==> src/rtl/mem_arbiter_rr.sv <==
// mem_arbiter_rr
//   N-channel arbiter between cache/DMA requesters and one main-memory port.
//   Fixed-priority (lowest index) or round-robin selection. A killed owner is
//   drained: the memory request stays up until memory acks or the drain
//   timeout expires. The memory-side request, address, data and write enable
//   are registered.
//
// Ports
//   clk, rst_n    clock, asynchronous active-low reset
//   ch_req_i      per-channel request level, held until ack or kill
//   ch_kill_i     per-channel kill of an outstanding request
//   ch_w_en_i     per-channel write enable
//   ch_addr_i     packed channel addresses, channel i at [i*ADDR_W +: ADDR_W]
//   ch_wdata_i    packed channel write data, channel i at [i*DATA_W +: DATA_W]
//   ch_ack_o      one-cycle ack to the owning channel
//   ch_rdata_o    read data, valid with ch_ack_o, else 0
//   grant_o       one-hot current owner, 0 when idle
//   mem_req_o     registered memory request
//   mem_w_en_o    registered write enable
//   mem_addr_o    registered address
//   mem_wdata_o   registered write data
//   mem_ack_i     memory completion pulse
//   mem_rdata_i   memory read data, valid with mem_ack_i
//   timeout_o     one-cycle pulse when a drain is abandoned on timeout
module mem_arbiter_rr #(
  parameter int NUM_CH  = 2,
  parameter int ADDR_W  = 32,
  parameter int DATA_W  = 128,
  parameter int RR_MODE = 1,
  parameter int TIMEOUT = 239
) (
  input  logic                     clk,
  input  logic                     rst_n,
  input  logic [NUM_CH-1:0]        ch_req_i,
  input  logic [NUM_CH-1:0]        ch_kill_i,
  input  logic [NUM_CH-1:0]        ch_w_en_i,
  input  logic [NUM_CH*ADDR_W-1:0] ch_addr_i,
  input  logic [NUM_CH*DATA_W-1:0] ch_wdata_i,
  output logic [NUM_CH-1:0]        ch_ack_o,
  output logic [DATA_W-1:0]        ch_rdata_o,
  output logic [NUM_CH-1:0]        grant_o,
  output logic                     mem_req_o,
  output logic                     mem_w_en_o,
  output logic [ADDR_W-1:0]        mem_addr_o,
  output logic [DATA_W-1:0]        mem_wdata_o,
  input  logic                     mem_ack_i,
  input  logic [DATA_W-1:0]        mem_rdata_i,
  output logic                     timeout_o
);

  localparam int IDX_W = $clog2(NUM_CH);

  typedef enum logic [1:0] {S_IDLE, S_BUSY, S_DRAIN} state_t;

  state_t            r_state, w_state_next;
  logic [IDX_W-1:0]  r_owner, w_owner_next;
  logic [IDX_W-1:0]  r_rr_ptr, w_rr_ptr_next;
  logic [7:0]        r_cnt, w_cnt_next;
  logic              r_mem_req, w_mem_req_next;
  logic              r_mem_w_en;
  logic [ADDR_W-1:0] r_mem_addr;
  logic [DATA_W-1:0] r_mem_wdata;

  logic [NUM_CH-1:0] w_valid;
  logic [NUM_CH-1:0] w_owner_oh;
  logic [IDX_W-1:0]  w_win_idx;
  logic [IDX_W-1:0]  w_cand;
  logic              w_win_found;
  logic              w_load;
  logic              w_ack_ok;
  logic              w_timeout;

  // A request already being killed is never a candidate.
  assign w_valid = ch_req_i & ~ch_kill_i;

  genvar gi;
  generate
    for (gi = 0; gi < NUM_CH; gi++) begin : g_owner_oh
      assign w_owner_oh[gi] = (r_owner == IDX_W'(gi));
    end
  endgenerate

  // Winner search: scan NUM_CH candidates starting at rr_ptr (round-robin)
  // or at 0 (fixed priority); the first valid one wins.
  always_comb begin
    w_win_found = 1'b0;
    w_win_idx   = '0;
    w_cand      = '0;
    for (int k = 0; k < NUM_CH; k++) begin
      if (RR_MODE != 0) begin
        w_cand = IDX_W'((int'(r_rr_ptr) + k) % NUM_CH);
      end else begin
        w_cand = IDX_W'(k);
      end
      if (!w_win_found && w_valid[w_cand]) begin
        w_win_found = 1'b1;
        w_win_idx   = w_cand;
      end
    end
  end

  always_comb begin
    w_state_next   = r_state;
    w_owner_next   = r_owner;
    w_rr_ptr_next  = r_rr_ptr;
    w_cnt_next     = r_cnt;
    w_mem_req_next = r_mem_req;
    w_load         = 1'b0;
    w_ack_ok       = 1'b0;
    w_timeout      = 1'b0;
    case (r_state)
      S_IDLE: begin
        // A late ack from an abandoned drain lands here and is ignored.
        if (w_win_found) begin
          w_state_next   = S_BUSY;
          w_owner_next   = w_win_idx;
          w_rr_ptr_next  = IDX_W'((int'(w_win_idx) + 1) % NUM_CH);
          w_mem_req_next = 1'b1;
          w_load         = 1'b1;
        end
      end
      S_BUSY: begin
        // Kill wins over a coincident ack: the owner no longer wants data.
        if (ch_kill_i[r_owner]) begin
          if (mem_ack_i) begin
            w_mem_req_next = 1'b0;
            w_state_next   = S_IDLE;
          end else begin
            w_cnt_next   = 8'd0;
            w_state_next = S_DRAIN;
          end
        end else if (mem_ack_i) begin
          w_ack_ok       = 1'b1;
          w_mem_req_next = 1'b0;
          w_state_next   = S_IDLE;
        end
      end
      S_DRAIN: begin
        // Memory is not aborted; wait for its ack or give up after TIMEOUT.
        if (mem_ack_i) begin
          w_mem_req_next = 1'b0;
          w_state_next   = S_IDLE;
        end else if (r_cnt == 8'(TIMEOUT - 1)) begin
          w_timeout      = 1'b1;
          w_mem_req_next = 1'b0;
          w_state_next   = S_IDLE;
        end else begin
          w_cnt_next = r_cnt + 8'd1;
        end
      end
      default: begin
        w_state_next   = S_IDLE;
        w_mem_req_next = 1'b0;
      end
    endcase
  end

  always_ff @(posedge clk or negedge rst_n) begin
    if (!rst_n) begin
      r_state     <= S_IDLE;
      r_owner     <= '0;
      r_rr_ptr    <= '0;
      r_cnt       <= 8'd0;
      r_mem_req   <= 1'b0;
      r_mem_w_en  <= 1'b0;
      r_mem_addr  <= '0;
      r_mem_wdata <= '0;
    end else begin
      r_state   <= w_state_next;
      r_owner   <= w_owner_next;
      r_rr_ptr  <= w_rr_ptr_next;
      r_cnt     <= w_cnt_next;
      r_mem_req <= w_mem_req_next;
      if (w_load) begin
        r_mem_w_en  <= ch_w_en_i[w_win_idx];
        r_mem_addr  <= ch_addr_i[w_win_idx*ADDR_W +: ADDR_W];
        r_mem_wdata <= ch_wdata_i[w_win_idx*DATA_W +: DATA_W];
      end
    end
  end

  assign grant_o     = (r_state != S_IDLE) ? w_owner_oh : '0;
  assign ch_ack_o    = w_ack_ok ? w_owner_oh : '0;
  assign ch_rdata_o  = w_ack_ok ? mem_rdata_i : '0;
  assign timeout_o   = w_timeout;
  assign mem_req_o   = r_mem_req;
  assign mem_w_en_o  = r_mem_w_en;
  assign mem_addr_o  = r_mem_addr;
  assign mem_wdata_o = r_mem_wdata;

endmodule

==> config.mk <==
export PLATFORM = ihp-sg13g2
export DESIGN_NAME = mem_arbiter_rr
export DESIGN_NICKNAME = d
export VERILOG_FILES = /design/src/rtl/mem_arbiter_rr.sv
export SDC_FILE = /design/constraint.sdc
export NUM_CORES = 1
export LEC_CHECK = 0
export ABC_AREA = 1
export BUFFER_PORTS_ARGS = -buffer_cell sg13g2_buf_2
export CORE_ASPECT_RATIO = 1.5
export CORE_MARGIN = 22
export CORE_UTILIZATION = 30
export DETAILED_ROUTE_END_ITERATION = 12
export HOLD_SLACK_MARGIN = 0.05
export REMOVE_ABC_BUFFERS = 1
export SLEW_MARGIN = 10
export SYNTH_ARGS = -nofsm -noshare
export SYNTH_HDL_FRONTEND = slang
export SYNTH_SLANG_ARGS = --single-unit
==> constraint.sdc <==
create_clock -name clk -period 2.8 [get_ports clk]
set_input_delay 0.14 -clock clk [delete_from_list [all_inputs] [get_ports clk]]
set_output_delay 0.14 -clock clk [all_outputs]
set_load 0.05 [all_outputs]
==> impl_metrics.yaml, run 1 <==
pwr:
  fin_total_pwr_w: 0.01572
  ir_worst_vdd_mv: 12.09
  power_leakage_nw: 1797
  power_density_nw_per_um2: 511.2
synth:
  syn_area_per_cell_um2: 14.79
  ys_ff_latch: 174
  ys_warn_count: 1
  syn_area_um2: 16430
  synth_cells: 1111
  synth-seq-area-share_pct: 51.87
  ys_types: 21
floorplan:
  num_rows: 75
  fp.dieH_um: 330.6
  io_pins: 752
  tap_cells: 0
  dieArea_um2: 77730
  core_area_um2: 54020
  initial_core_util_pct: 30.42
  die_x_um: 235.1
layout:
  postLayoutCellArea_um2: 30760
  antenna_cells: 0
  fin_nets: 2756
  drive_above_1_share_pct: 35.18
  syn2layout_area_growth_pct: 87.18
grt:
  track_usage_pct: 13.13
  grt_max_degree: 17
  grt.overflow.total: 0
  grt_pass1_vias: 12660
  antenna_found_initial: 1
  grt_pass1_wl_um: 110100
outcome:
  status: "complete, but fails checks"
  violations: "fanout limit"
place:
  dpl_cell_area_um2: 23240
  hpwl_um: 61330
  gp_congestion: 0.7105
  port_buffers: 751
sta:
  skew_ns: 0.02661
  fin_crit_sh_pct: 82.40
  drv_fanout: 1
  fin_crit_ns: 2.307
  fmax_mhz: 433.4
  tightest_slew_ns: 0.3704
  rsz0062_at_grt: "false"
  hold_viol: 0
  finalSetupViolCount: 0
  slew-limit-headroom_pct: 85.23
  slew_violations: 0
clocking:
  clk_latency_ns: 0.31
  clock-root-buffer: "buf_16"
  clock_path_buffers: 3
  cts_tree: "built"
  cts_buffers: 49
  clk_pin_slew_ns: 0.02
  cts_setup_buffers: 0
  cts_max_level: 5
  cts_num_sinks: 174
worst_setup_path:
  critPathRequiredTime_ns: 2.97
  critPathBufInv: 6
  cp_cell_sequence: "nor2_2 > o21ai_1 > buf_1 > buf_1 > buf_1 > buf_1 > buf_1 > nand2_1 > nand3_1 > dlygate4sd3_1"
  cp.arrival_ns: 2.48
  worstSetupPathType: "flop to flop"
  cp_slowest_cell: "dlygate4sd3_1"
  crit_path_start_kind: "flop"
  max_stage_delay_ns: 0.37
  cp_common_cell: "buf_1"
  crit_path_max_fanout: 8
  cp-end-kind: "flop"
  crit_family: "buffers and inverters"
routing:
  vias: 12930
  drc: 0
  dr.pass1.iters: 4
  final_antenna_net_count: 0
  wirelength_um: 80350
  wl_per_cell_um: 34.77
  drtIter0Drc: 929
  viasPerCell: 5.597
hold_path:
  hold_path_class: "input port to flop"
run:
  drv_cap: 0
-- cell type report --
type                       count  area [um2]
clock buffer                  49        2223
clock inverter                14       76.20
fill                        2718       23260
inverter                      11       61.69
multi-input combinational    855        6820
sequential                   174        8524
timing repair buffer        1208       13050
-- cells by family after synthesis --
group | after synthesis | share of synthesized area [%]
and+or+nand+nor | 847 | 41.02
DFF | 174 | 51.87
buffers and inverters | 82 | 6.625
AOI/OAI and AO/OA | 8 | 0.4858
-- layer usage --
layer / vias to the layer above / GRT usage [%] / wire [um]
Metal3: 661 / 19.08 / 34490
Metal4: 4 / 2.558 / 6965
Metal2: 6229 / 32.67 / 38850
Metal1: 6040 / - / -
Metal5: - / 0.01789 / 44
-- final timing paths --
check                                            start                     endpoint  depth (start not counted)  slack, ns
worst max-delay path            r_state[0]$_DFFE_PN0P_  mem_wdata_o[81]$_DFFE_PN0P_                         10       0.49
worst min-delay path                   ch_wdata_i[155]  mem_wdata_o[27]$_DFFE_PN0P_                          3       0.09
worst max register to register  r_state[0]$_DFFE_PN0P_  mem_wdata_o[81]$_DFFE_PN0P_                         10       0.49
worst min register to register   mem_req_o$_DFFE_PN0P_        mem_req_o$_DFFE_PN0P_                          2       0.30
max in group asynchronous                        rst_n  mem_wdata_o[87]$_DFFE_PN0P_                          5       1.77
min in group asynchronous                        rst_n  mem_wdata_o[86]$_DFFE_PN0P_                          2       0.30
-- report_power, final --
part	switching (W)	internal (W)	total [W]
clock	0.000990	0.00255	0.00354
combinational	0.00400	0.00280	0.00680
sequential	0.000461	0.00492	0.00538
-- flip-flops by register name (all words and copies together), names as in the netlist --
register and count:
mem_addr_o 32, mem_req_o 1, mem_w_en_o 1, mem_wdata_o 128
r_cnt 8, r_owner 1, r_rr_ptr 1, r_state 2
-- worst register-to-register path, stage by stage (launching register included) --
cell and delay [ns]:
dfrbpq_1 0.21, nor2_2 0.08, o21ai_1 0.17, buf_1 0.31, buf_1 0.19, buf_1 0.20, buf_1 0.21, buf_1 0.21
nand2_1 0.12, nand3_1 0.09, dlygate4sd3_1 0.37
-- layout by cell type, fill, tap and decap left out, drive strengths merged --
cell         instances
nand2              516
nand3              170
a21oi                3
nand2b               5
dlygate4sd3        320
nor2b              131
nor3                 2
buf                937
dfrbpq             174
o21ai                3
inv                 25
nor2                22
a21o                 2
and2                 1
-- cells in the mapped netlist --
library cell | count | area share [%]
nor3_2 | 1 | 0.099
nor2_1 | 18 | 0.79
buf_4 | 13 | 1.1
o21ai_1 | 3 | 0.17
buf_8 | 20 | 2.9
nor2_2 | 4 | 0.26
and2_1 | 1 | 0.055
dfrbpq_1 | 174 | 52
nand3_1 | 170 | 9.4
nor2b_2 | 3 | 0.23
nor2b_1 | 128 | 7.1
nor3_1 | 1 | 0.055
nand2b_1 | 5 | 0.28
buf_16 | 1 | 0.28
buf_2 | 29 | 1.6
buf_1 | 8 | 0.35
inv_2 | 1 | 0.044
inv_1 | 10 | 0.33
a21oi_1 | 3 | 0.17
a21o_1 | 2 | 0.15
nand2_1 | 516 | 23
-- stage by stage --
stage	instances	setup WS (ns)	hold slack [ns]	TNS [ns]	util (%)
2_1_floorplan	1040	-3.997	0.2370	-777.61	-
3_3_place_gp	1928	0.8553	0.2825	0	43.01
3_5_place_dp	1928	0.7917	0.2885	0	43.01
4_1_cts	2310	0.5727	0.05412	0	56.91
5_1_grt	2311	0.2284	0.05372	0	56.94
6_report	2311	0.4927	0.09196	0	56.94
-- timing repair --
action | in CTS | in global routing
hold endpoints to repair | 161 | 1
gates resized for setup | 0 | 0
hold buffers | 319 | 1
Power figures use the tool's default switching activity.
==> inputs of run 2 (changes only) <==
==> constraint.sdc (replaced) <==
create_clock -name clk -period 2.2 [get_ports clk]
set_input_delay 0.11 -clock clk [delete_from_list [all_inputs] [get_ports clk]]
set_output_delay 0.11 -clock clk [all_outputs]
set_load 0.05 [all_outputs]
==> run 2 against run 1 <==
Effect of this change:
- the run still ends with fanout limit unresolved
- first-iteration DRC count increased by 9.9%
- sequential share of layout area is 0.054 points lower
- worst hold slack worse by 0.0092 ns
==> impl_metrics.yaml, run 2 (synthesis results as in run 1) <==
pwr:
  power_leakage_nw: 1785
  p_seq_share_pct: 34.1
  fin_total_pwr_w: 0.01998
  ir_worst_vdd_mv: 14.59
  pwr-share-clk_pct: 22.6
  p_sw_share_pct: 34.41
  comb_power_share_pct: 43.2
  power_density_nw_per_um2: 648.4
  p_int_w: 0.01311
  p_switching_w: 0.006875
floorplan:
  io_pins: 752
  initial_core_util_pct: 30.42
  fp.dieH_um: 330.6
  die_x_um: 235.1
  core_area_um2: 54020
  num_rows: 75
  tap_cells: 0
  dieArea_um2: 77730
layout:
  largest_register_ffs: 128
  layout_commonest_cell: "buf_2"
  syn2layout_area_growth_pct: 87.55
  final_cell_mix: "buf_2, nand2_1, dlygate4sd3_1, dfrbpq_1, nand3_1"
  drive_above_1_share_pct: 35.38
  fin_util_pct: 57.05
  antenna_cells: 0
  fin_nets: 2757
place:
  pre_cts_ws_ns: 0.5585
  port_buffers: 751
  gp_congestion: 0.6984
  hpwl_um: 61340
worst_setup_path:
  cp_cell_sequence: "nor2_2 > o21ai_1 > buf_2 > buf_4 > buf_2 > buf_1 > buf_1 > nand2_1 > nand3_1 > dlygate4sd3_1"
  crit_path_start_kind: "flop"
  crit_path_max_fanout: 8
  cp_slowest_cell: "dlygate4sd3_1"
  critPathRequiredTime_ns: 2.37
  cp-end-kind: "flop"
  worstSetupPathType: "flop to flop"
  critPathBufInv: 6
  crit_family: "buffers and inverters"
  max_stage_delay_ns: 0.42
  cp.arrival_ns: 2.12
clocking:
  clk_pin_slew_ns: 0.02
  clk_latency_ns: 0.29
  cts_num_sinks: 174
  clock-root-buffer: "buf_16"
  cts_max_level: 5
  cts_buffers: 49
  cts_tree: "built"
  clock_path_buffers: 3
  ctsResizeCount: 0
sta:
  finalSetupViolCount: 0
  rsz0062_at_grt: "false"
  drv_fanout: 1
  setup_slack_ns: 0.2532
  slew_violations: 0
  slew-limit-headroom_pct: 89.60
  fmax_mhz: 513.7
  setup_tns_ns: 0
  hold_viol: 0
  tightest_slew_ns: 0.2608
  skew_ns: 0.005520
  fin_crit_sh_pct: 88.49
  fin_crit_ns: 1.947
routing:
  vias: 12760
  final_antenna_net_count: 0
  wl_per_cell_um: 34.24
  dr.pass1.iters: 5
  wirelength_um: 79160
  drtIter0Drc: 1021
  viasPerCell: 5.520
  drc: 0
grt:
  grt_max_degree: 17
  antenna_found_initial: 0
  grt_pass1_vias: 12610
  track_usage_pct: 12.99
  grt_pass1_wl_um: 108600
  grt.overflow.total: 0
hold_path:
  hold_path_class: "input port to flop"
outcome:
  status: "complete, but fails checks"
  violations: "fanout limit"
run:
  drv_cap: 0
[run 2: cell count changes in the layout (fill, tap and decap cells not counted)]
cell	delta
buf_2	+2
buf_8	+2
buf_1	-5
dlygate4sd3_1	+1
buf_4	+1
[run 2: metal layers]
layer	share of wire (%)	global-route usage [%]	vias to the layer above	wire [um]
Metal1	-	-	6028	-
Metal2	50	32.88	6122	39660
Metal3	43	19.32	603	34360
Metal4	6.4	1.426	9	5093
Metal5	0.053	0	-	42
[run 2: final cells by class]
class	instances	area [um2]
Clock buffer	49	2223
Multi-Input combinational cell	855	6820
Sequential cell	174	8524
Inverter	11	61.69
Fill cell	2779	23200
Clock inverter	14	76.20
Timing Repair Buffer	1209	13110
[run 2: final timing paths]
path | endpoint | slack, ns | depth (start not counted) | from
max | mem_wdata_o[22]$_DFFE_PN0P_ | 0.25 | 10 | r_state[0]$_DFFE_PN0P_
min | mem_wdata_o[95]$_DFFE_PN0P_ | 0.08 | 3 | ch_wdata_i[223]
max reg2reg | mem_wdata_o[22]$_DFFE_PN0P_ | 0.25 | 10 | r_state[0]$_DFFE_PN0P_
min reg2reg | mem_req_o$_DFFE_PN0P_ | 0.29 | 2 | mem_req_o$_DFFE_PN0P_
max in group asynchronous | r_cnt[4]$_DFFE_PN0P_ | 1.38 | 4 | rst_n
min in group asynchronous | mem_wdata_o[57]$_DFFE_PN0P_ | 0.17 | 2 | rst_n
[run 2: tightest hold or removal path, cell delays in order]
cell and delay [ns]:
buf_2 0.09, nand2_1 0.05, nand3_1 0.07
[run 2: power groups by stage]
stage	Sequential [W]	Combinational, W	Clock [W]
floorplan	0.00892	0.00228	0
global placement	0.00678	0.00659	0
detailed placement	0.00679	0.00663	0
CTS	0.00679	0.00847	0.00452
global route	0.00693	0.00909	0.00468
finish	0.00682	0.00864	0.00452
[run 2: what timing repair did]
item / 4_1_cts / 5_1_grt
hold buffers: 321 / 0
hold endpoints to repair: 161 / 0
setup buffers: 0 / 0
[run 2: per-stage QoR]
stage	std cells	instance area, um2	hold WS (ns)
6_report	2312	30820	0.08280
4_1_cts	2312	30820	0.07459
5_1_grt	2312	30820	0.09846
3_3_place_gp	1928	23280	0.2826
2_1_floorplan	1040	15410	0.2070
3_5_place_dp	1928	23280	0.2855
